This design was run with a modified .lib file in place of the original IHP SG13G2 PDK's. Gate delays, capacitances and power were changed (see the excerpt below), so these are not the results of the original IHP SG13G2. The PDK's .lef, .gds and wire RC files are unchanged.

[src/rtl/pattern_serializer_pkg.sv]
// Shared definitions for the pattern serializer: FSM state encoding and
// helpers that size the bit-index and divider counters.
package ser_pkg;

    typedef enum logic [0:0] {
        ST_IDLE  = 1'b0,
        ST_SHIFT = 1'b1
    } ser_state_t;

    localparam int WIDTH_DEF = 16;
    localparam int DIV_DEF   = 1;

    // Counter width for a modulus of n; a modulus of 1 still needs one bit.
    function automatic int cnt_w(input int n);
        return (n <= 1) ? 1 : $clog2(n);
    endfunction

    localparam int BIT_W_DEF = cnt_w(WIDTH_DEF);
    localparam int DIV_W_DEF = cnt_w(DIV_DEF);

endpackage

[src/rtl/pattern_serializer_if.sv]
// Handshake and stream signals between a word source (master) and the
// serializer (slave).
interface pattern_serializer_if #(
    parameter int WIDTH = 16
);
    import ser_pkg::*;

    localparam int BIT_W = cnt_w(WIDTH);

    logic             load;
    logic [WIDTH-1:0] data;
    logic             abort;
    logic             ready;
    logic             ser_out;
    logic             bit_stb;
    logic             done;
    logic [BIT_W-1:0] bit_idx;

    modport master (
        output load, data, abort,
        input  ready, ser_out, bit_stb, done, bit_idx
    );

    modport slave (
        input  load, data, abort,
        output ready, ser_out, bit_stb, done, bit_idx
    );

endinterface

[src/rtl/pattern_serializer_tick_gen.sv]
// Bit-period enable: counts 0..DIV-1 and flags the last cycle of each bit.
// Held at zero while i_clear is high so every word starts on a full period.
module tick_gen
    import ser_pkg::*;
#(
    parameter int DIV = 1
) (
    input  logic clk,
    input  logic reset,
    input  logic i_clear,
    output logic o_tick
);
    localparam int DIV_W = cnt_w(DIV);
    localparam logic [DIV_W-1:0] LAST = DIV_W'(DIV - 1);

    logic [DIV_W-1:0] r_div_cnt;

    // Divider counter: wraps after DIV cycles, restarts on clear or reset.
    always_ff @(posedge clk) begin
        if (reset || i_clear || (r_div_cnt == LAST)) begin
            r_div_cnt <= '0;
        end else begin
            r_div_cnt <= r_div_cnt + DIV_W'(1);
        end
    end

    assign o_tick = !i_clear && (r_div_cnt == LAST);

endmodule

[src/rtl/pattern_serializer.sv]
// Parallel-to-serial stimulus stage: shifts a captured word out MSB-first,
// one bit per DIV clocks, with a strobe on every new bit and a done pulse
// after the final bit.
// Optional feature macro: SER_LOOP_EN -- repeat the captured word forever
// (until abort or reset) instead of returning to IDLE after one pass.
module pattern_serializer
    import ser_pkg::*;
#(
    parameter int WIDTH = 16,
    parameter int DIV   = 1
) (
    input  logic                 clk,
    input  logic                 reset,
    pattern_serializer_if.slave  bus
);
    localparam int BIT_W = cnt_w(WIDTH);
    localparam logic [BIT_W-1:0] MSB_IDX = BIT_W'(WIDTH - 1);

    ser_state_t       r_state;
    logic [WIDTH-1:0] r_shreg;
`ifdef SER_LOOP_EN
    logic [WIDTH-1:0] r_word;
`endif
    logic [BIT_W-1:0] r_bit_idx;
    logic             r_ser_out;
    logic             r_bit_stb;
    logic             r_done;
    logic             r_ready;

    logic             w_clear;
    logic             w_tick;

    // The divider only runs while a word is in flight and not being aborted.
    assign w_clear = (r_state == ST_IDLE) || bus.abort;

    tick_gen #(
        .DIV (DIV)
    ) u_tick_gen (
        .clk     (clk),
        .reset   (reset),
        .i_clear (w_clear),
        .o_tick  (w_tick)
    );

    // Control FSM, shift register and bit counter with registered outputs.
    always_ff @(posedge clk) begin
        if (reset) begin
            r_state   <= ST_IDLE;
            r_shreg   <= '0;
`ifdef SER_LOOP_EN
            r_word    <= '0;
`endif
            r_bit_idx <= '0;
            r_ser_out <= 1'b0;
            r_bit_stb <= 1'b0;
            r_done    <= 1'b0;
            r_ready   <= 1'b1;
        end else begin
            r_bit_stb <= 1'b0;
            r_done    <= 1'b0;
            case (r_state)
                ST_IDLE: begin
                    // Load beats a simultaneous abort; abort alone does nothing here.
                    if (bus.load && r_ready) begin
                        r_state   <= ST_SHIFT;
                        r_shreg   <= bus.data;
`ifdef SER_LOOP_EN
                        r_word    <= bus.data;
`endif
                        r_ser_out <= bus.data[WIDTH-1];
                        r_bit_stb <= 1'b1;
                        r_bit_idx <= MSB_IDX;
                        r_ready   <= 1'b0;
                    end
                end
                ST_SHIFT: begin
                    if (bus.abort) begin
                        r_state   <= ST_IDLE;
                        r_ser_out <= 1'b0;
                        r_bit_idx <= '0;
                        r_ready   <= 1'b1;
                    end else if (w_tick) begin
                        if (r_bit_idx == '0) begin
                            r_done    <= 1'b1;
`ifdef SER_LOOP_EN
                            // Restart at the MSB with no idle gap.
                            r_shreg   <= r_word;
                            r_ser_out <= r_word[WIDTH-1];
                            r_bit_stb <= 1'b1;
                            r_bit_idx <= MSB_IDX;
`else
                            r_state   <= ST_IDLE;
                            r_ser_out <= 1'b0;
                            r_ready   <= 1'b1;
`endif
                        end else begin
                            r_shreg   <= r_shreg << 1;
                            r_ser_out <= r_shreg[WIDTH-2];
                            r_bit_stb <= 1'b1;
                            r_bit_idx <= r_bit_idx - BIT_W'(1);
                        end
                    end
                end
                default: begin
                    r_state <= ST_IDLE;
                    r_ready <= 1'b1;
                end
            endcase
        end
    end

    assign bus.ready   = r_ready;
    assign bus.ser_out = r_ser_out;
    assign bus.bit_stb = r_bit_stb;
    assign bus.done    = r_done;
    assign bus.bit_idx = r_bit_idx;

endmodule

[src/flat_wrapper.sv]
// flat-port wrapper written by rule: the top's interface ports become plain ports
module pattern_serializer_flat import ser_pkg::*;
#(
    parameter int WIDTH = 16,
    parameter int DIV   = 1
)
  (clk, reset, bus_load, bus_data, bus_abort, bus_ready, bus_ser_out, bus_bit_stb, bus_done, bus_bit_idx);
  pattern_serializer_if #(.WIDTH(WIDTH)) bus_i ();
  input  logic clk;
  input  logic reset;
  input wire logic [$bits(bus_i.load)-1:0] bus_load;
  input wire logic [$bits(bus_i.data)-1:0] bus_data;
  input wire logic [$bits(bus_i.abort)-1:0] bus_abort;
  output wire logic [$bits(bus_i.ready)-1:0] bus_ready;
  output wire logic [$bits(bus_i.ser_out)-1:0] bus_ser_out;
  output wire logic [$bits(bus_i.bit_stb)-1:0] bus_bit_stb;
  output wire logic [$bits(bus_i.done)-1:0] bus_done;
  output wire logic [$bits(bus_i.bit_idx)-1:0] bus_bit_idx;
  assign bus_i.load = bus_load;
  assign bus_i.data = bus_data;
  assign bus_i.abort = bus_abort;
  assign bus_ready = bus_i.ready;
  assign bus_ser_out = bus_i.ser_out;
  assign bus_bit_stb = bus_i.bit_stb;
  assign bus_done = bus_i.done;
  assign bus_bit_idx = bus_i.bit_idx;
  pattern_serializer #(.WIDTH(WIDTH), .DIV(DIV)) u_core (.clk(clk), .reset(reset), .bus(bus_i));
endmodule
[config.mk]
export PLATFORM = ihp-sg13g2
export DESIGN_NAME = pattern_serializer_flat
export DESIGN_NICKNAME = d
export VERILOG_FILES = /design/src/rtl/pattern_serializer_pkg.sv /design/src/rtl/pattern_serializer_if.sv /design/src/rtl/pattern_serializer_tick_gen.sv /design/src/rtl/pattern_serializer.sv /design/src/flat_wrapper.sv
export SDC_FILE = /design/constraint.sdc
export NUM_CORES = 1
export LEC_CHECK = 0
export ABC_AREA = 1
export BUFFER_PORTS_ARGS = -buffer_cell sg13g2_buf_2
export CAP_MARGIN = 25
export CORE_MARGIN = 20
export CORE_UTILIZATION = 55
export DETAILED_ROUTE_END_ITERATION = 8
export LIB_FILES = /design/modified/sg13g2_stdcell_typ_1p20V_25C.lib
export PLACE_DENSITY = 0.92
export SLEW_MARGIN = 10
export SYNTH_ARGS = -nofsm -noshare
export SYNTH_HDL_FRONTEND = slang
export SYNTH_HIERARCHICAL = 1
export SYNTH_SLANG_ARGS = --single-unit
[constraint.sdc]
create_clock -name clk -period 1.71 [get_ports clk]
set_clock_uncertainty 0.05 [all_clocks]
set_input_delay 0.342 -clock clk [delete_from_list [all_inputs] [get_ports clk]]
set_output_delay 0.342 -clock clk [all_outputs]
set_load 0.01 [all_outputs]
[ihp-sg13g2_excerpts/config.mk]
# Some lines of ihp-sg13g2/config.mk
# A value set with ?= is a default, which the design's own settings replace.
export DONT_USE_CELLS += \
sg13g2_lgcp_1 \
sg13g2_sighold \
sg13g2_slgcp_1 \
sg13g2_dfrbp_2
export CORE_MARGIN ?= 17.5
export PLACE_DENSITY ?= 0.65
export MIN_ROUTING_LAYER    ?= Metal2
export MAX_ROUTING_LAYER    ?= Metal5
[ihp-sg13g2_excerpts/tech.lef]
# Some lines of ihp-sg13g2/lef/sg13g2_tech.lef
LAYER Metal2
  TYPE ROUTING ;
  DIRECTION VERTICAL ;
  PITCH 0.48 ;
  WIDTH 0.20 ;
END Metal2
LAYER Metal3
  TYPE ROUTING ;
  DIRECTION HORIZONTAL ;
  PITCH 0.42 ;
  WIDTH 0.20 ;
END Metal3
LAYER Metal4
  TYPE ROUTING ;
  DIRECTION VERTICAL ;
  PITCH 0.48 ;
  WIDTH 0.20 ;
END Metal4
LAYER Metal5
  TYPE ROUTING ;
  DIRECTION HORIZONTAL ;
  PITCH 0.42 ;
  WIDTH 0.20 ;
END Metal5
# Some lines of ihp-sg13g2/lef/sg13g2_stdcell.lef
SITE CoreSite
  CLASS CORE ;
  SIZE 0.48 BY 3.78 ;
END CoreSite
[ihp-sg13g2_excerpts/setRC.tcl]
# Some lines of ihp-sg13g2/setRC.tcl
# kohm/um and pF/um, for estimates until the routed wires are extracted.
set_layer_rc -layer Metal2 -resistance 2.53519E-03 -capacitance 1.69121E-04
set_layer_rc -layer Metal3 -resistance 1.54329E-03 -capacitance 1.82832E-04
set_layer_rc -layer Metal4 -resistance 6.31424E-04 -capacitance 1.66454E-04
set_layer_rc -layer Metal5 -resistance 6.84051E-04 -capacitance 8.57431E-05
set_wire_rc -signal -resistance 2.07259E-03 -capacitance 1.73072E-04
set_wire_rc -clock -resistance 2.48603E-03 -capacitance 1.44812E-04
[ihp-sg13g2_excerpts/modified/cells.lib]
/* modified .lib (not the original values) */
/* An excerpt, not the whole library; the values are the modified ones that the flow read. It holds,
   for a selection of cell families, the type with the most total area after synthesis (run 1). It
   also covers part of the worst setup path after layout (run 1). Delay tables are given for some
   arcs of that path, cut to the rows and columns near its slews and loads. Of an arc's conditions,
   only those that set its delay on the path are kept. Further tables are examples, with their first
   few index points only. Everything else is left out. */
/* /design/modified/sg13g2_stdcell_typ_1p20V_25C.lib (modified) */
library (sg13g2_stdcell_typ_1p20V_25C) {
  delay_model : table_lookup;
  capacitive_load_unit (1,pf);
  leakage_power_unit : "1pW";
  time_unit : "1ns";
  voltage_unit : "1V";
  nom_voltage : 1.2;
  power_lut_template (POWER_7x7ds1) {
    variable_1 : input_transition_time;
    variable_2 : total_output_net_capacitance;
  }
  lu_table_template (TIMING_DELAY_7x7ds1) {
    variable_1 : input_net_transition;
    variable_2 : total_output_net_capacitance;
  }
  power_lut_template (passive_POWER_7x1ds1) {
    variable_1 : input_transition_time;
  }
  cell (sg13g2_a21oi_2) {
    area : 14.5152;
    cell_leakage_power : 473.918;
    pin (Y) {
      direction : "output";
      function : "!((A1*A2)+B1)";
      max_capacitance : 0.6;
      timing () {
        related_pin : "B1";
        timing_sense : negative_unate;
        timing_type : combinational;
        when : "(A1 * !A2)";
        cell_rise (TIMING_DELAY_7x7ds1) {
          index_1 ("0.0186, 0.0966");
          index_2 ("0.001, 0.0468");
          values ( \
            "0.0651227, 0.287061", \
            "0.107008, 0.344143" \
          );
        }
      }
      internal_power () {
        related_pin : "B1";
        rise_power (POWER_7x7ds1) {
          index_1 ("0.0186, 0.0966, 0.174");
          index_2 ("0.001, 0.0468, 0.078");
          values ( \
            "0.00530751, 0.00652853, 0.00642901", \
            "0.0052911, 0.0060004, 0.00593715", \
            "0.00585143, 0.00570783, 0.00588383" \
          );
        }
      }
    }
    pin (A1) {
      direction : "input";
      capacitance : 0.00447604;
    }
    pin (A2) {
      direction : "input";
      capacitance : 0.00468182;
    }
    pin (B1) {
      direction : "input";
      capacitance : 0.00434288;
    }
  }
  cell (sg13g2_buf_2) {
    area : 9.072;
    pin (X) {
      direction : "output";
      function : "A";
      max_capacitance : 0.6;
      timing () {
        related_pin : "A";
        timing_sense : positive_unate;
        timing_type : combinational;
        cell_rise (TIMING_DELAY_7x7ds1) {
          index_1 ("0.0186, 0.0966");
          index_2 ("0.001, 0.0468, 0.078");
          values ( \
            "0.058311, 0.13125, 0.176766", \
            "0.0972487, 0.171312, 0.216778" \
          );
        }
      }
    }
    pin (A) {
      direction : "input";
      capacitance : 0.00256687;
    }
  }
  cell (sg13g2_buf_8) {
    area : 23.5872;
    cell_leakage_power : 1420.01;
    pin (X) {
      direction : "output";
      function : "A";
      max_capacitance : 2.4;
    }
    pin (A) {
      direction : "input";
      capacitance : 0.00839446;
    }
  }
  cell (sg13g2_dfrbpq_1) {
    area : 48.9888;
    cell_leakage_power : 1041.45;
    pin (Q) {
      direction : "output";
      function : "IQ";
      max_capacitance : 0.3;
      timing () {
        related_pin : "CLK";
        timing_sense : non_unate;
        timing_type : rising_edge;
        cell_rise (TIMING_DELAY_7x7ds1) {
          index_1 ("0.0186, 0.0966");
          index_2 ("0.001, 0.0234");
          values ( \
            "0.243847, 0.345627", \
            "0.302457, 0.405135" \
          );
        }
      }
    }
    pin (CLK) {
      direction : "input";
      capacitance : 0.00202187;
      internal_power () {
        rise_power (passive_POWER_7x1ds1) {
          index_1 ("0.0186, 0.0966, 0.174");
          values ( \
            "0.020768, 0.0200417, 0.0200914" \
          );
        }
      }
    }
    pin (D) {
      direction : "input";
      capacitance : 0.00103632;
    }
    pin (RESET_B) {
      direction : "input";
      capacitance : 0.00371326;
    }
    ff (IQ,IQN) {
      clear : "RESET_B'";
      clocked_on : "CLK";
      next_state : "D";
    }
  }
  cell (sg13g2_inv_1) {
    area : 5.4432;
    cell_leakage_power : 80.0141;
    pin (Y) {
      direction : "output";
      function : "!(A)";
      max_capacitance : 0.3;
    }
    pin (A) {
      direction : "input";
      capacitance : 0.00272408;
    }
  }
  cell (sg13g2_inv_2) {
    area : 7.2576;
    pin (Y) {
      direction : "output";
      function : "!(A)";
      max_capacitance : 0.6;
      timing () {
        related_pin : "A";
        timing_sense : negative_unate;
        timing_type : combinational;
        cell_fall (TIMING_DELAY_7x7ds1) {
          index_1 ("0.0186, 0.0966");
          index_2 ("0.001, 0.0468");
          values ( \
            "0.0164377, 0.0680836", \
            "0.0325072, 0.111387" \
          );
        }
      }
    }
    pin (A) {
      direction : "input";
      capacitance : 0.00539114;
    }
  }
  cell (sg13g2_nand2_1) {
    area : 7.2576;
    cell_leakage_power : 119.431;
    pin (Y) {
      direction : "output";
      function : "!(A*B)";
      max_capacitance : 0.3;
      timing () {
        related_pin : "A";
        timing_sense : negative_unate;
        timing_type : combinational;
        cell_rise (TIMING_DELAY_7x7ds1) {
          index_1 ("0.0186, 0.0966, 0.174");
          index_2 ("0.001, 0.0234");
          values ( \
            "0.0313508, 0.119867", \
            "0.0603137, 0.178728", \
            "0.0747674, 0.225365" \
          );
        }
      }
    }
    pin (A) {
      direction : "input";
      capacitance : 0.00300137;
    }
    pin (B) {
      direction : "input";
      capacitance : 0.00309724;
    }
  }
  cell (sg13g2_nor2_2) {
    area : 10.8864;
    pin (Y) {
      direction : "output";
      function : "!(A+B)";
      max_capacitance : 0.3;
      timing () {
        related_pin : "A";
        timing_sense : negative_unate;
        timing_type : combinational;
        cell_rise (TIMING_DELAY_7x7ds1) {
          index_1 ("0.0186, 0.0966");
          index_2 ("0.001, 0.0234, 0.039");
          values ( \
            "0.0468796, 0.126382, 0.180356", \
            "0.0746464, 0.162909, 0.217831" \
          );
        }
      }
    }
    pin (A) {
      direction : "input";
      capacitance : 0.00429446;
    }
    pin (B) {
      direction : "input";
      capacitance : 0.0041472;
    }
  }
  cell (sg13g2_nor2b_1) {
    area : 9.072;
    cell_leakage_power : 161.52;
    pin (Y) {
      direction : "output";
      function : "!(A+!B_N)";
      max_capacitance : 0.3;
    }
    pin (A) {
      direction : "input";
      capacitance : 0.00216338;
    }
    pin (B_N) {
      direction : "input";
      capacitance : 0.00167679;
    }
  }
  cell (sg13g2_o21ai_1) {
    area : 9.072;
    cell_leakage_power : 158.3;
    pin (Y) {
      direction : "output";
      function : "!((A1+A2)*B1)";
      max_capacitance : 0.3;
      timing () {
        related_pin : "A2";
        timing_sense : negative_unate;
        timing_type : combinational;
        cell_fall (TIMING_DELAY_7x7ds1) {
          index_1 ("0.0186, 0.0966");
          index_2 ("0.001, 0.0234, 0.039");
          values ( \
            "0.0349969, 0.118969, 0.176095", \
            "0.0556834, 0.150179, 0.208044" \
          );
        }
      }
      internal_power () {
        related_pin : "B1";
        rise_power (POWER_7x7ds1) {
          index_1 ("0.0186, 0.0966, 0.174");
          index_2 ("0.001, 0.0234, 0.039");
          values ( \
            "0.00324514, 0.00422923, 0.00421462", \
            "0.00295126, 0.00377696, 0.00385163", \
            "0.00323539, 0.00349977, 0.00376105" \
          );
        }
      }
    }
    pin (A1) {
      direction : "input";
      capacitance : 0.00259609;
    }
    pin (A2) {
      direction : "input";
      capacitance : 0.00257226;
    }
    pin (B1) {
      direction : "input";
      capacitance : 0.00247142;
    }
  }
  cell (sg13g2_tiehi) {
    area : 7.2576;
    cell_leakage_power : 66.1954;
    pin (L_HI) {
      direction : "output";
      function : "1";
    }
  }
  cell (sg13g2_xnor2_1) {
    area : 14.5152;
    cell_leakage_power : 333.052;
    pin (Y) {
      direction : "output";
      function : "!(A^B)";
      max_capacitance : 0.3;
      timing () {
        related_pin : "A";
        timing_sense : non_unate;
        timing_type : combinational;
        cell_rise (TIMING_DELAY_7x7ds1) {
          index_1 ("0.0186, 0.0966");
          index_2 ("0.001, 0.0234");
          values ( \
            "0.056028, 0.192007", \
            "0.0843959, 0.22514" \
          );
        }
      }
    }
    pin (A) {
      direction : "input";
      capacitance : 0.00505961;
    }
    pin (B) {
      direction : "input";
      capacitance : 0.00457948;
    }
  }
}
The following results are with the modified .lib, not the original.
Use of the excerpt's cells after synthesis (run 1)
{"cell_type": "dfrbpq_1", "n": 25, "area_um2": 1224.7}
{"cell_type": "o21ai_1", "n": 27, "area_um2": 244.9}
{"cell_type": "a21oi_2", "n": 13, "area_um2": 188.7}
{"cell_type": "nor2b_1", "n": 20, "area_um2": 181.4}
{"cell_type": "inv_1", "n": 17, "area_um2": 92.5}
{"cell_type": "nor2_2", "n": 5, "area_um2": 54.4}
{"cell_type": "buf_8", "n": 2, "area_um2": 47.2}
{"cell_type": "nand2_1", "n": 5, "area_um2": 36.3}
{"cell_type": "xnor2_1", "n": 2, "area_um2": 29.0}
{"cell_type": "tiehi", "n": 2, "area_um2": 14.5}
{"cell_type": "inv_2", "n": 1, "area_um2": 7.3}
{"cell_type": "other types (11)", "n": 43, "area_um2": 384.7}
{"cell_type": "all cells", "n": 162, "area_um2": 2505.7}

Cell delays on the worst setup path of the routed design (run 1)
Extracted parasitics: loads include the wires, and delays are computed at the effective capacitance, not at the whole load.
{"block": "layout_launch", "kind": "register to register", "launch_clk_at_ns": 0.2074}
{"cell_type": "dfrbpq_1", "arc": "CLK to Q", "edges": "rise to rise", "wire_delay_in_ns": 0.0000, "in_slew_ns": 0.0686, "fanout": 2, "output_load_pF": 0.0146, "arc_delay_ns": 0.3433, "out_arrival_ns": 0.5507}
{"cell_type": "inv_4", "arc": "A to Y", "edges": "rise to fall", "wire_delay_in_ns": 0.0002, "in_slew_ns": 0.1054, "fanout": 5, "output_load_pF": 0.0249, "arc_delay_ns": 0.0528, "out_arrival_ns": 0.6036}
{"cell_type": "nor2_2", "arc": "B to Y", "edges": "fall to rise", "wire_delay_in_ns": 0.0002, "in_slew_ns": 0.0366, "fanout": 2, "output_load_pF": 0.0099, "arc_delay_ns": 0.0761, "out_arrival_ns": 0.6800}
{"cell_type": "inv_2", "arc": "A to Y", "edges": "rise to fall", "wire_delay_in_ns": 0.0001, "in_slew_ns": 0.0701, "fanout": 5, "output_load_pF": 0.0206, "arc_delay_ns": 0.0566, "out_arrival_ns": 0.7367}
{"cell_type": "nor2_2", "arc": "B to Y", "edges": "fall to rise", "wire_delay_in_ns": 0.0003, "in_slew_ns": 0.0436, "fanout": 2, "output_load_pF": 0.0082, "arc_delay_ns": 0.0725, "out_arrival_ns": 0.8095}
{"cell_type": "inv_1", "arc": "A to Y", "edges": "rise to fall", "wire_delay_in_ns": 0.0000, "in_slew_ns": 0.0640, "fanout": 2, "output_load_pF": 0.0088, "arc_delay_ns": 0.0521, "out_arrival_ns": 0.8617}
{"cell_type": "nor2_2", "arc": "A to Y", "edges": "fall to rise", "wire_delay_in_ns": 0.0001, "in_slew_ns": 0.0386, "fanout": 1, "output_load_pF": 0.0042, "arc_delay_ns": 0.0656, "out_arrival_ns": 0.9274}
{"cell_type": "inv_1", "arc": "A to Y", "edges": "rise to fall", "wire_delay_in_ns": 0.0000, "in_slew_ns": 0.0467, "fanout": 2, "output_load_pF": 0.0072, "arc_delay_ns": 0.0419, "out_arrival_ns": 0.9693}
{"cell_type": "o21ai_1", "arc": "A2 to Y", "edges": "fall to rise", "wire_delay_in_ns": 0.0000, "in_slew_ns": 0.0310, "fanout": 2, "output_load_pF": 0.0075, "arc_delay_ns": 0.0975, "out_arrival_ns": 1.0668}
{"cell_type": "buf_2", "arc": "A to X", "edges": "rise to rise", "wire_delay_in_ns": 0.0000, "in_slew_ns": 0.0961, "fanout": 5, "output_load_pF": 0.0184, "arc_delay_ns": 0.1251, "out_arrival_ns": 1.1920}
{"cell_type": "buf_2", "arc": "A to X", "edges": "rise to rise", "wire_delay_in_ns": 0.0002, "in_slew_ns": 0.0517, "fanout": 8, "output_load_pF": 0.0384, "arc_delay_ns": 0.1346, "out_arrival_ns": 1.3268}
{"cell_type": "o21ai_1", "arc": "A2 to Y", "edges": "rise to fall", "wire_delay_in_ns": 0.0004, "in_slew_ns": 0.0907, "fanout": 1, "output_load_pF": 0.0048, "arc_delay_ns": 0.0701, "out_arrival_ns": 1.3973}
{"cell_type": "a21oi_2", "arc": "B1 to Y", "edges": "fall to rise", "wire_delay_in_ns": 0.0000, "in_slew_ns": 0.0477, "fanout": 1, "output_load_pF": 0.0040, "arc_delay_ns": 0.0957, "out_arrival_ns": 1.4930}
{"block": "layout_capture", "arrival_time_ns": 1.4930, "required_ns": 1.6636, "path_slack_ns": 0.1705}

The following results are with the modified .lib, not the original.
==> results of run 1 <==
-- cells by family after synthesis --
group	count (synthesis)	share of synthesized area
AO/OA/AOI/OAI	58	0.2382
AND/OR/NAND/NOR	45	0.1579
buffers and inverters	28	0.08907
flip-flops	25	0.4888
XOR/XNOR	3	0.01738
other	3	0.008689
-- layer usage --
layer / vias to the layer above / GRT usage / routed length, um
Metal1: 655 / - / -
Metal2: 488 / 0.1322 / 2275
Metal3: 16 / 0.08943 / 1824
Metal4: 0 / 0 / 60
Metal5: - / 0 / 0
-- metrics by stage --
step                        util  power, mW  instances
final                     0.6983      2.286        230
after global routing      0.6983      2.348        230
after CTS                 0.6912      2.283        226
after detailed placement  0.6756      2.061        218
after global placement    0.6756      2.053        218
after floorplan                -      1.979        185
-- layout make-up --
class	instances	area (sq um)
Fill cell	230	1303
Sequential cell	25	1225
Inverter	19	110.7
Clock buffer	8	67.13
Timing Repair Buffer	46	388.3
Tie cell	26	188.7
Multi-Input combinational cell	106	1036
-- critical path: cells and delay by family, from the launching register on --
family / cells / cell delay [ns]
buffers and inverters: 6 / 0.46
AOI/OAI and AO/OA: 3 / 0.27
and+or+nand+nor: 3 / 0.22
DFF: 1 / 0.34
-- cells in the mapped netlist, drive strengths merged --
cell type and count:
inv 19, a21oi 31, nand2 6, xor2 1, o21ai 27, nor4 1
xnor2 2, nand3 1, nor3 3, dfrbpq 25, nor2b 20, buf 9
tiehi 2, nor2 14, tielo 1
-- layout by cell type, fill, tap and decap left out --
master            n
sg13g2_dfrbpq_1  25
sg13g2_inv_2      1
sg13g2_a21oi_1   18
sg13g2_nor2_1     9
sg13g2_xnor2_1    2
sg13g2_nor3_1     3
sg13g2_xor2_1     1
sg13g2_inv_1     17
sg13g2_nor4_1     1
sg13g2_nor2b_1   20
sg13g2_inv_4      1
sg13g2_nand2_1    5
sg13g2_tielo      1
sg13g2_nor2_2     5
sg13g2_buf_1     19
sg13g2_a21oi_2   13
sg13g2_nand2_2    1
sg13g2_tiehi     25
sg13g2_nand3_1    1
sg13g2_o21ai_1   27
sg13g2_buf_2     35
-- registers in the layout (all words and copies together), names as in the netlist --
name and flops:
u_core/bus.done 1, u_core/bus.ser_out 1, u_core/r_shreg 15, u_core/r_state 1, u_core/bus.bit_idx 4, u_core/bus.bit_stb 1
u_core/bus.ready 1, u_core/u_tick_gen/r_div_cnt 1
-- what timing repair did --
item	in CTS	in global routing
setup buffers	0	4
resized for setup	0	0
setup endpoints to repair	0	14
-- worst paths after layout --
check / start / end / slack (ns) / cells past startpoint
min reg2reg: u_core/r_shreg[1] / u_core/r_shreg[1] / 0.41 / 2
max: u_core/r_state / u_core/r_shreg[11] / 0.17 / 12
min: reset / u_core/bus.done / 0.26 / 2
max reg2reg: u_core/r_state / u_core/r_shreg[11] / 0.17 / 12
-- report_power, final --
group	total, mW	internal, mW	switching, mW
Clock	0.240	0.137	0.104
Combinational	0.357	0.214	0.143
Sequential	1.69	1.66	0.0270
==> reports/summary.md, run 1 <==
Of all nets on the critical path, the largest fanout is 8. The critical path is of the register to register type. The number of I/O port buffers came out at 27. The period utilization came out at 0.9003. TritonCTS built the clock tree. The wire-length estimate of the detail-placed layout is 3.317 mm. Count of hold buffers inserted by post-cts repair: 0. The average cell area after synthesis is 15.47 sq um. The first detailed-routing pass ran for 4 iterations. The tool flagged a number of max-cap violations equal to 0.

For this run, the post-layout net count is 249. Cell at the root of the clock tree: sg13g2_buf_2. Once routing completed, OpenROAD measured the worst setup slack at 0.1705 ns.

The die covers 11560 sq um. Flip-flop and latch count after synthesis: 25. The run finished with clean final reports. The number of hold violations in the final report came out at 0. The global-route usage over all layers is 0.05412.

The worst path needs 1.539 ns of the cycle, external delays included. Timing analysis after detailed placement gives a worst setup slack of 0.02978 ns. The placeable core region was 4318 sq um; the transition time at the pin with the least slew margin was 0.2159 ns.

Setup repair after global routing left no endpoint under its margin. The stage delay of the slowest cell on the critical path is 0.34 ns. After detailed routing, the average wire length per cell comes to 18.09 um. Traced cell by cell, the critical path runs through inv_4 -> nor2_2 -> inv_2 -> nor2_2 -> inv_1 -> nor2_2 -> inv_1 -> o21ai_1 -> buf_2 -> buf_2 -> o21ai_1 -> a21oi_2.

The floorplan step set the die height to 107.5 um. The tools report the worst relative slew slack as 0.9139. Final weighted congestion in routability-driven placement: 0.5048. The final wirelength was 4.160 mm. The area overhead of the layout relative to synthesis is 20.35%, and the count of inserted antenna diode cells is 0. The share of final-layout standard cells stronger than drive strength 1 was 0.2435; the signal arrival time at the worst endpoint was 1.49 ns. The run gives 28 as the boundary pin count. Measured along the x axis, the die boundary spans 107.5 um.

The worst-path cell with the longest stage delay is sg13g2_dfrbpq_1. For this design, the sink count on the clock tree is 25. In this run, CTS created clock tree buffers numbering 5.

Aggregate negative setup slack: 0 ns. For the total of endpoints with negative setup slack in the final report, the log shows 0. After clock tree synthesis, the clock-pin slew on the worst setup and hold paths is 0.07 ns.

The power per standard cell area was 758.2 nW/um^2. The global route total overflow was 0; the combined area of all synthesized cells was 2506 sq um. Clock latency on the worst-skew pair, taken at its later pin, is 0.21 ns. The achievable clock frequency is 649.6 MHz.

The overall via count from detail_route is 1159. The kind of end point of the critical path was a register. The number of antenna violations at the first check in global routing is 0, and the number of distinct library cells after synthesis is 22. The logs give 0.5803 for the starting density of the core and 2918 sq um for the area of placed instances. IR analysis of the VDD net gives a maximum drop of 5.748 mV.

The biggest area contributor in the post-synthesis netlist is sg13g2_dfrbpq_1. The remaining number of nets flagged by the antenna check after routing is 0, and the total non-filler cell area in the finished layout is 3016 sq um. The flow inserted 0 tap cells. The first global-routing pass estimated 6.660 mm of wire. The Yosys step of the flow raised 5 warnings. For the final-report max-slew violation count, the log shows 0. The most frequent cell on the critical path was sg13g2_nor2_2. The number of global-route vias before repair was 1147; the number of H-tree levels was 2. The tools report the max-fanout violation count as 0.

Sorting the synthesized cells by area gives the leading types as sg13g2_dfrbpq_1 49%, sg13g2_o21ai_1 9.8%, sg13g2_a21oi_2 7.5%, sg13g2_nor2b_1 7.2%, sg13g2_a21oi_1 6.5%. Type of origin of the critical path: a register. Across all hold checks on the routed design, the worst slack comes to 0.2611 ns. Entering global routing, the biggest net connects 9 pins.

The initialized floorplan defines 17 standard-cell rows. In this run the deepest clock path goes through 2 buffers. Summed over all cells, the static leakage comes to 132.3 nW.

For this block, the initial DRC count from the detailed router was 56. The run gives 0.4888 as the post-synthesis sequential area ratio. The min-delay analysis places its worst path in the category input pin to register.

The share of the synthesized area in the top cell type is 0.4888, and the via density per instance is 5.039. For the worst setup path, the data required time is 1.66 ns. The count of unresolved DRC violations after routing was 0. The synthesized instance count is 162.
Power figures use the tool's default switching activity.
==> run 2: changes to the inputs <==
--- a/config.mk
+++ b/config.mk
@@ -12,7 +12,7 @@
 export CORE_UTILIZATION = 55
 export DETAILED_ROUTE_END_ITERATION = 8
 export LIB_FILES = /design/modified/sg13g2_stdcell_typ_1p20V_25C.lib
-export PLACE_DENSITY = 0.92
+export PLACE_DENSITY = 0.8
 export SLEW_MARGIN = 10
 export SYNTH_ARGS = -nofsm -noshare
 export SYNTH_HDL_FRONTEND = slang
The following results are with the modified .lib, not the original.
==> run 2 against run 1 <==
  * Flip-flop and latch count unchanged
  * Non-clock buffer count down 7
  * Sequential share of layout area up 0.53 points
  * Final area decreased by 1.1%
  * Power hardly changed
  * Critical endpoint is now u_core/r_shreg[6]
  * Largest cell class unchanged
  * Highest routed layer unchanged
==> reports/summary.md, run 2 (synthesis results as in run 1) <==
The tools report the worst hold path endpoint as u_core/r_state (was u_core/bus.done). The logs give 1.67 ns (was 1.66 ns) for the required time at the worst-slack endpoint and 0.08481 ns (was 0.02978 ns) for the worst setup slack before clock tree synthesis. The time the final worst path needs with I/O delays and setup is 1.571 ns (was 1.539 ns). The share of final-layout standard cells stronger than drive strength 1 is 0.2556 (was 0.2435). The run gives 25 (unchanged) as the number of clock sinks. The tools report the final-report max-slew violation count as 0 (unchanged). The cell at the root of the clock tree is sg13g2_buf_2 (unchanged). Max-fanout violation count: 0 (unchanged). The switching share of power was 0.1216 (was 0.1195). The remaining number of nets flagged by the antenna check after routing was 0 (unchanged); the leakage power summed over all cells was 133.3 nW (was 132.3 nW). The transition time at the pin with the least slew margin works out to 0.2293 ns (was 0.2159 ns). Combinational power share: 0.151 (was 0.156). The post-detailed-route wirelength per cell was 18.52 um (was 18.09 um); the final wirelength was 4.131 mm (was 4.160 mm). The start point of the worst hold path was reset (unchanged).

The path type of the worst setup path was register to register (unchanged). The run finished with clean final reports. The number of I/O port buffers was 27 (unchanged). The worst-path cell with the longest stage delay is sg13g2_dfrbpq_2 (was sg13g2_dfrbpq_1). The number of H-tree levels is 2 (unchanged), and the signal arrival time at the worst endpoint is 1.53 ns (was 1.49 ns). The final weighted congestion in routability-driven placement was 0.4775 (was 0.5048); the net switching component of the power was 0.2781 mW (was 0.2733 mW). The logs give 2.009 mW (was 2.013 mW) for the internal portion of total power and 0 (unchanged) for the global route total overflow. The run gives 2 (unchanged) as the number of buffers on the longest clock path. The stage delay of the slowest cell on the critical path was 0.33 ns (was 0.34 ns). The period utilization is 0.9190 (was 0.9003), and the aggregate negative setup slack is 0 ns (unchanged). The peak ir drop on the vdd network is 4.728 mV (was 5.748 mV), and the count of inserted antenna diode cells is 0 (unchanged). The endpoint of the lowest-slack register-to-register path was u_core/r_shreg[6] (was u_core/r_shreg[11]).

Type of origin of the critical path: a register (unchanged). The reported max-cap violation count was 0 (unchanged). The number of antenna violations at the first check in global routing is 0 (unchanged).

Critical path, cell by cell: inv_4 -> nor2_2 -> inv_2 -> nor2_2 -> inv_1 -> nor2_2 -> inv_1 -> o21ai_1 -> buf_8 -> buf_1 -> o21ai_1 -> a21oi_2 (was inv_4 -> nor2_2 -> inv_2 -> nor2_2 -> inv_1 -> nor2_2 -> inv_1 -> o21ai_1 -> buf_2 -> buf_2 -> o21ai_1 -> a21oi_2). Boundary pin count: 28 (unchanged). The achievable clock frequency was 636.4 MHz (was 649.6 MHz). The global-route wire length before repair was 6.609 mm (was 6.660 mm); the starting density of the core was 0.5803 (unchanged). The logs give 0.05403 (was 0.05412) for the global-route usage over all layers and 0 (unchanged) for the total of endpoints with negative setup slack in the final report. Most common cell after layout, fill and taps aside: sg13g2_buf_2 (unchanged). The post-CTS clock slew at the launch and capture registers of the worst setup and hold paths came out at 0.07 ns (about the same). Leading cell types in the layout, fill and taps excluded: 34 x sg13g2_buf_2, 27 x sg13g2_o21ai_1, 25 x sg13g2_tiehi (was 35 x sg13g2_buf_2, 27 x sg13g2_o21ai_1, 25 x sg13g2_dfrbpq_1, 25 x sg13g2_tiehi, 20 x sg13g2_nor2b_1). The flip-flop count of the largest register, all copies and words added came out at 15 (unchanged).

Overall via count from detail_route: 1109 (was 1159). The area overhead of the layout relative to synthesis was 18.97% (was 20.35%); the hold path depth was 2 (unchanged). The clock power share is 0.109 (was 0.105). The run gives 0.1385 ns (was 0.1705 ns) as the worst-case setup margin in the final layout. The number of search-and-repair iterations in the first detailed-routing pass was 4 (unchanged).

The half-perimeter wire length after detailed placement was 3.271 mm (was 3.317 mm). The number of cell instances on the worst register-to-register path was 12 (unchanged). The tools report the placeable core region as 4318 sq um (unchanged).

The overall die width was 107.5 um (unchanged). The number of fill cells was 229 (was 230); the worst relative slew slack was 0.9085 (was 0.9139). The number of global-route vias before repair was 1106 (was 1147); the final standard cell utilization of the core was 0.6903 (was 0.6983). Power per standard cell area: 767.3 nW/um^2 (was 758.2 nW/um^2). The count of hold buffers inserted by post-cts repair is 0 (unchanged), and the violation count after the first detailed-routing iteration is 70 (was 56). The kind of end point of the critical path was a register (unchanged). The run gives 242 (was 249) as the total number of nets in the final design. Register with the most flip-flops: u_core/r_shreg (unchanged). The tools report the number of placement rows as 17 (unchanged). The most frequent cell on the critical path is sg13g2_nor2_2 (unchanged).

The run gives 0 (unchanged) as the number of hold violations in the final report. The area of the die came out at 11560 sq um (unchanged). The launching point of the worst reg2reg path is u_core/r_state (unchanged).

The count of unresolved DRC violations after routing is 0 (unchanged). The tools report the number of tap cells inserted as 0 (unchanged). The run gives 0.14 ns (was 0.17 ns) as the reg-to-reg setup timing slack. Setup repair after global routing left no endpoint under its margin. The overall power of the completed layout is 2.287 mW (was 2.286 mW), and the clock latency on the worst-skew pair is 0.22 ns (was 0.21 ns). The via density per instance is 4.973 (was 5.039). The run gives 9 (unchanged) as the largest net degree at the start of global routing.

The worst-path maximum fanout came out at 8 (unchanged). TritonCTS built the clock tree. The share of total power in sequential cells was 0.740 (was 0.739).

Class of the most critical hold timing path: input pin to register (unchanged). Floorplan die height: 107.5 um (unchanged). The total CTS buffers was 5 (unchanged).
-- run 2: repair_timing --
item,CTS,global route
gates resized for setup,0,1
setup buffers,0,0
setup endpoints to repair,0,5
-- run 2: cell type report --
| class | instances | area (sq um) | area share |
|---|---|---|---|
| flip-flops and latches | 25 | 1227 | 0.4114 |
| multi-input cells | 106 | 1036 | 0.3475 |
| repair buffers | 39 | 352.0 | 0.1181 |
| tie cells | 26 | 188.7 | 0.06330 |
| inverters | 19 | 110.7 | 0.03713 |
| clock buffers | 8 | 67.13 | 0.02252 |
-- run 2: power groups by stage --
stage / clock network (mW) / logic, mW / registers [mW]
floorplan: 0 / 0.261 / 1.72
global placement: 0 / 0.335 / 1.72
detailed placement: 0 / 0.344 / 1.72
CTS: 0.250 / 0.346 / 1.69
global route: 0.274 / 0.379 / 1.70
finish: 0.249 / 0.345 / 1.69
-- run 2: how the worst max path moves through the flow --
stage,startpoint,to,depth (start not counted)
finish,u_core/r_state,u_core/r_shreg[6],12
global route,u_core/r_state,u_core/r_shreg[7],12
CTS,u_core/r_state,u_core/r_shreg[6],12
detailed placement,bus_abort,u_core/r_shreg[6],12
global placement,bus_abort,u_core/r_shreg[6],12
floorplan,u_core/r_state,u_core/r_shreg[10],12
-- run 2: worst max-delay path, delay by kind of cell, from the launching register on --
family | cells | cell delay [ns]
buffers and inverters | 6 | 0.48
AOI/OAI and AO/OA | 3 | 0.30
and+or+nand+nor | 3 | 0.22
DFF | 1 | 0.33
-- run 2: through the flow --
step | std cells | cell area [sq um] | hold WS, ns
after detailed placement | 215 | 2912 | 0.3744
after global placement | 215 | 2912 | 0.3677
after global routing | 223 | 2981 | 0.2243
after CTS | 223 | 2979 | 0.2339
after floorplan | 185 | 2673 | 0.3439
final | 223 | 2981 | 0.2417
-- run 2: routing by layer --
layer   global-route usage  routed length [um]  vias to the layer above
Metal3             0.07577                1555                       18
Metal4                   0                 123                        0
Metal5                   0                   0                        -
Metal2              0.1500                2451                      452
Metal1                   -                   -                      639
==> run 3: changes to the inputs <==
--- a/config.mk
+++ b/config.mk
@@ -8,8 +8,10 @@
 export ABC_AREA = 1
 export BUFFER_PORTS_ARGS = -buffer_cell sg13g2_buf_2
 export CAP_MARGIN = 25
+export CORE_ASPECT_RATIO = 1.1
 export CORE_MARGIN = 20
 export CORE_UTILIZATION = 55
+export CTS_BUF_LIST = sg13g2_buf_4 sg13g2_buf_8 sg13g2_buf_16
 export DETAILED_ROUTE_END_ITERATION = 8
 export LIB_FILES = /design/modified/sg13g2_stdcell_typ_1p20V_25C.lib
 export PLACE_DENSITY = 0.8
The following results are with the modified .lib, not the original.
==> run 3 against run 2 <==
  * Via count up 1.8%
  * Final cell count increased by 0.45%
  * Sequential power is essentially flat
  * Highest routed layer unchanged
==> reports/summary.md, run 3 (synthesis results as in run 1) <==
The run finished with clean final reports. For the remaining number of nets flagged by the antenna check after routing, the log shows 0 (unchanged). The run gives 0 (unchanged) as the count of unresolved DRC violations after routing.

Type of origin of the critical path: a register (unchanged). The final-report max-slew violation count is 0 (unchanged). The run gives 4.139 mm (was 4.131 mm) as the final wirelength. The total CTS buffers was 5 (unchanged); the overall die width was 104.4 um (was 107.5 um). The tools report the max-fanout violation count as 0 (unchanged). For the number of search-and-repair iterations in the first detailed-routing pass, the log shows 4 (unchanged). Setup repair after global routing left no endpoint under its margin.

The run gives 28 (unchanged) as the boundary pin count. The number of buffers inserted by post-CTS setup repair was 0 (unchanged); the global route total overflow was 0 (unchanged). The number of H-tree levels was 2 (unchanged); the total instance count after detailed placement was 216 (was 215). Worst-path maximum fanout: 8 (unchanged). The kind of end point of the critical path was a register (unchanged).

The final weighted congestion in routability-driven placement came out at 0.4844 (was 0.4775). The quantity of gates resized following cts is 0 (unchanged). The tools report the number of placement rows as 18 (was 17). The worst-case setup margin in the final layout was 0.1142 ns (was 0.1385 ns).

The peak ir drop on the vdd network is 4.147 mV (was 4.728 mV), and the period utilization is 0.9332 (was 0.9190). The run gives 243 (was 242) as the total number of nets in the final design. Required time at the worst-slack endpoint: 1.68 ns (was 1.67 ns). Time the final worst path needs with I/O delays and setup: 1.596 ns (was 1.571 ns). The flip-flop and latch area was 1227 sq um (unchanged); the power per standard cell area was 782.9 nW/um^2 (was 767.3 nW/um^2). The area overhead of the layout relative to synthesis is 20.06% (was 18.97%), and the global-route usage over all layers is 0.05336 (was 0.05403). The tools report the reported max-cap violation count as 0 (unchanged).

The logs give 1178 (was 1106) for the number of global-route vias before repair and 4344 sq um (was 4318 sq um) for the placeable core region. Number of tap cells inserted: 0 (unchanged). For the number of antenna violations at the first check in global routing, the log shows 0 (unchanged).

The number of I/O port buffers was 27 (unchanged). For the final standard cell utilization of the core, the log shows 0.6926 (was 0.6903). The area of the die was 11560 sq um (about the same); the share of final-layout standard cells stronger than drive strength 1 was 0.2500 (was 0.2556). The violation count after the first detailed-routing iteration is 84 (was 70).

The number of clock sinks came out at 25 (unchanged). The floorplan die height works out to 110.8 um (was 107.5 um). For the number of buffers on the longest clock path, the log shows 2 (unchanged). The tools report the total non-filler cell area in the finished layout as 3008 sq um (was 2981 sq um). Critical path, cell by cell: inv_4 -> nor2_2 -> inv_2 -> nor2_2 -> inv_1 -> nor2_2 -> inv_1 -> o21ai_1 -> buf_8 -> buf_1 -> nor2b_1 -> nor2_1 (was inv_4 -> nor2_2 -> inv_2 -> nor2_2 -> inv_1 -> nor2_2 -> inv_1 -> o21ai_1 -> buf_8 -> buf_1 -> o21ai_1 -> a21oi_2). The total of endpoints with negative setup slack in the final report came out at 0 (unchanged). The run gives 224 (was 223) as the number of non-filler instances in the completed layout. Path type of the worst setup path: register to register (unchanged). The run gives 0.5769 (was 0.5803) as the starting density of the core.

Class of the most critical hold timing path: input pin to register (unchanged). The logs give 6.796 mm (was 6.609 mm) for the global-route wire length before repair and 1129 (was 1109) for the overall via count from detail_route. Leading cell types in the layout, fill and taps excluded: 28 x sg13g2_buf_2, 27 x sg13g2_o21ai_1, 25 x sg13g2_tiehi (was 34 x sg13g2_buf_2, 27 x sg13g2_o21ai_1, 25 x sg13g2_tiehi).

TritonCTS built the clock tree. The most common cell after layout, fill and taps aside is sg13g2_buf_2 (unchanged). The leakage power summed over all cells is 134.6 nW (was 133.3 nW). The post-detailed-route wirelength per cell came out at 18.48 um (was 18.52 um). Count of inserted antenna diode cells: 0 (unchanged).

The stage delay of the slowest cell on the critical path was 0.36 ns (was 0.33 ns). The transition time at the pin with the least slew margin is 0.2113 ns (was 0.2293 ns), and the flip-flop count of the largest register, all copies and words added is 15 (unchanged). The post-CTS clock slew at the launch and capture registers of the worst setup and hold paths was 0.04 ns (was 0.07 ns); the number of hold violations in the final report was 0 (unchanged).

The most frequent cell on the critical path was sg13g2_nor2_2 (unchanged). The run gives 0.2635 ns (was 0.2417 ns) as the worst hold-check slack. The half-perimeter wire length after detailed placement was 3.298 mm (was 3.271 mm); the count of hold buffers inserted by post-cts repair was 0 (unchanged). The tools report the clock latency on the worst-skew pair as 0.20 ns (was 0.22 ns).

Area of the multi-input gates: 1036 sq um (unchanged). The via density per instance works out to 5.040 (was 4.973). Worst-path cell with the longest stage delay: sg13g2_dfrbpq_2 (unchanged). The number of fill cells came out at 234 (was 229). The area of placed instances was 2918 sq um (was 2912 sq um). Worst relative slew slack: 0.9157 (was 0.9085). The logs give 0.08753 ns (was 0.08481 ns) for the worst setup slack before clock tree synthesis and 2.355 mW (was 2.287 mW) for the overall power of the completed layout. The tools report the signal arrival time at the worst endpoint as 1.57 ns (was 1.53 ns).

The aggregate negative setup slack came out at 0 ns (unchanged). The tools report the cell at the root of the clock tree as sg13g2_buf_4 (was sg13g2_buf_2). The register with the most flip-flops is u_core/r_shreg (unchanged). The achievable clock frequency is 626.6 MHz (was 636.4 MHz). The largest net degree at the start of global routing was 9 (unchanged).
[run 3: changes by cell type in the layout (fill, tap and decap cells not counted)]
cell / previous run / this run
sg13g2_buf_1: 12 / 11
sg13g2_buf_2: 34 / 28
sg13g2_buf_4: 0 / 5
sg13g2_inv_1: 17 / 20
[run 3: per-layer routing]
layer	vias to the layer above	global-route usage	wire length, um
Metal1	646	-	-
Metal2	473	0.1452	2437
Metal3	10	0.07714	1676
Metal4	0	0	25
Metal5	-	0	0
[run 3: worst max-delay path: cells and delay by family (launching register included)]
kind / cells / cell delay (ns)
buffers and inverters: 6 / 0.47
and+or+nand+nor: 5 / 0.42
DFF: 1 / 0.36
AOI/OAI and AO/OA: 1 / 0.12
[run 3: layout make-up]
| class | count | area share |
|---|---|---|
| sequential | 25 | 0.4077 |
| clock inverter | 3 | 0.005428 |
| multi-input combinational | 106 | 0.3444 |
| timing repair buffer | 40 | 0.1188 |
| inverter | 19 | 0.03679 |
| tie | 26 | 0.06273 |
| clock buffer | 5 | 0.02413 |
[run 3: power by group]
| part | internal, mW | switching [mW] | total, mW |
|---|---|---|---|
| clock | 0.195 | 0.108 | 0.303 |
| combinational | 0.211 | 0.135 | 0.346 |
| sequential | 1.67 | 0.0334 | 1.71 |
[run 3: final timing paths]
| path | startpoint | endpoint | slack, ns | cells after the start |
|---|---|---|---|---|
| setup / recovery | u_core/r_state | u_core/r_shreg[1] | 0.11 | 12 |
| hold / removal | reset | u_core/r_state | 0.26 | 2 |
| setup reg to reg | u_core/r_state | u_core/r_shreg[1] | 0.11 | 12 |
| hold reg to reg | u_core/r_shreg[0] | u_core/r_shreg[0] | 0.38 | 2 |
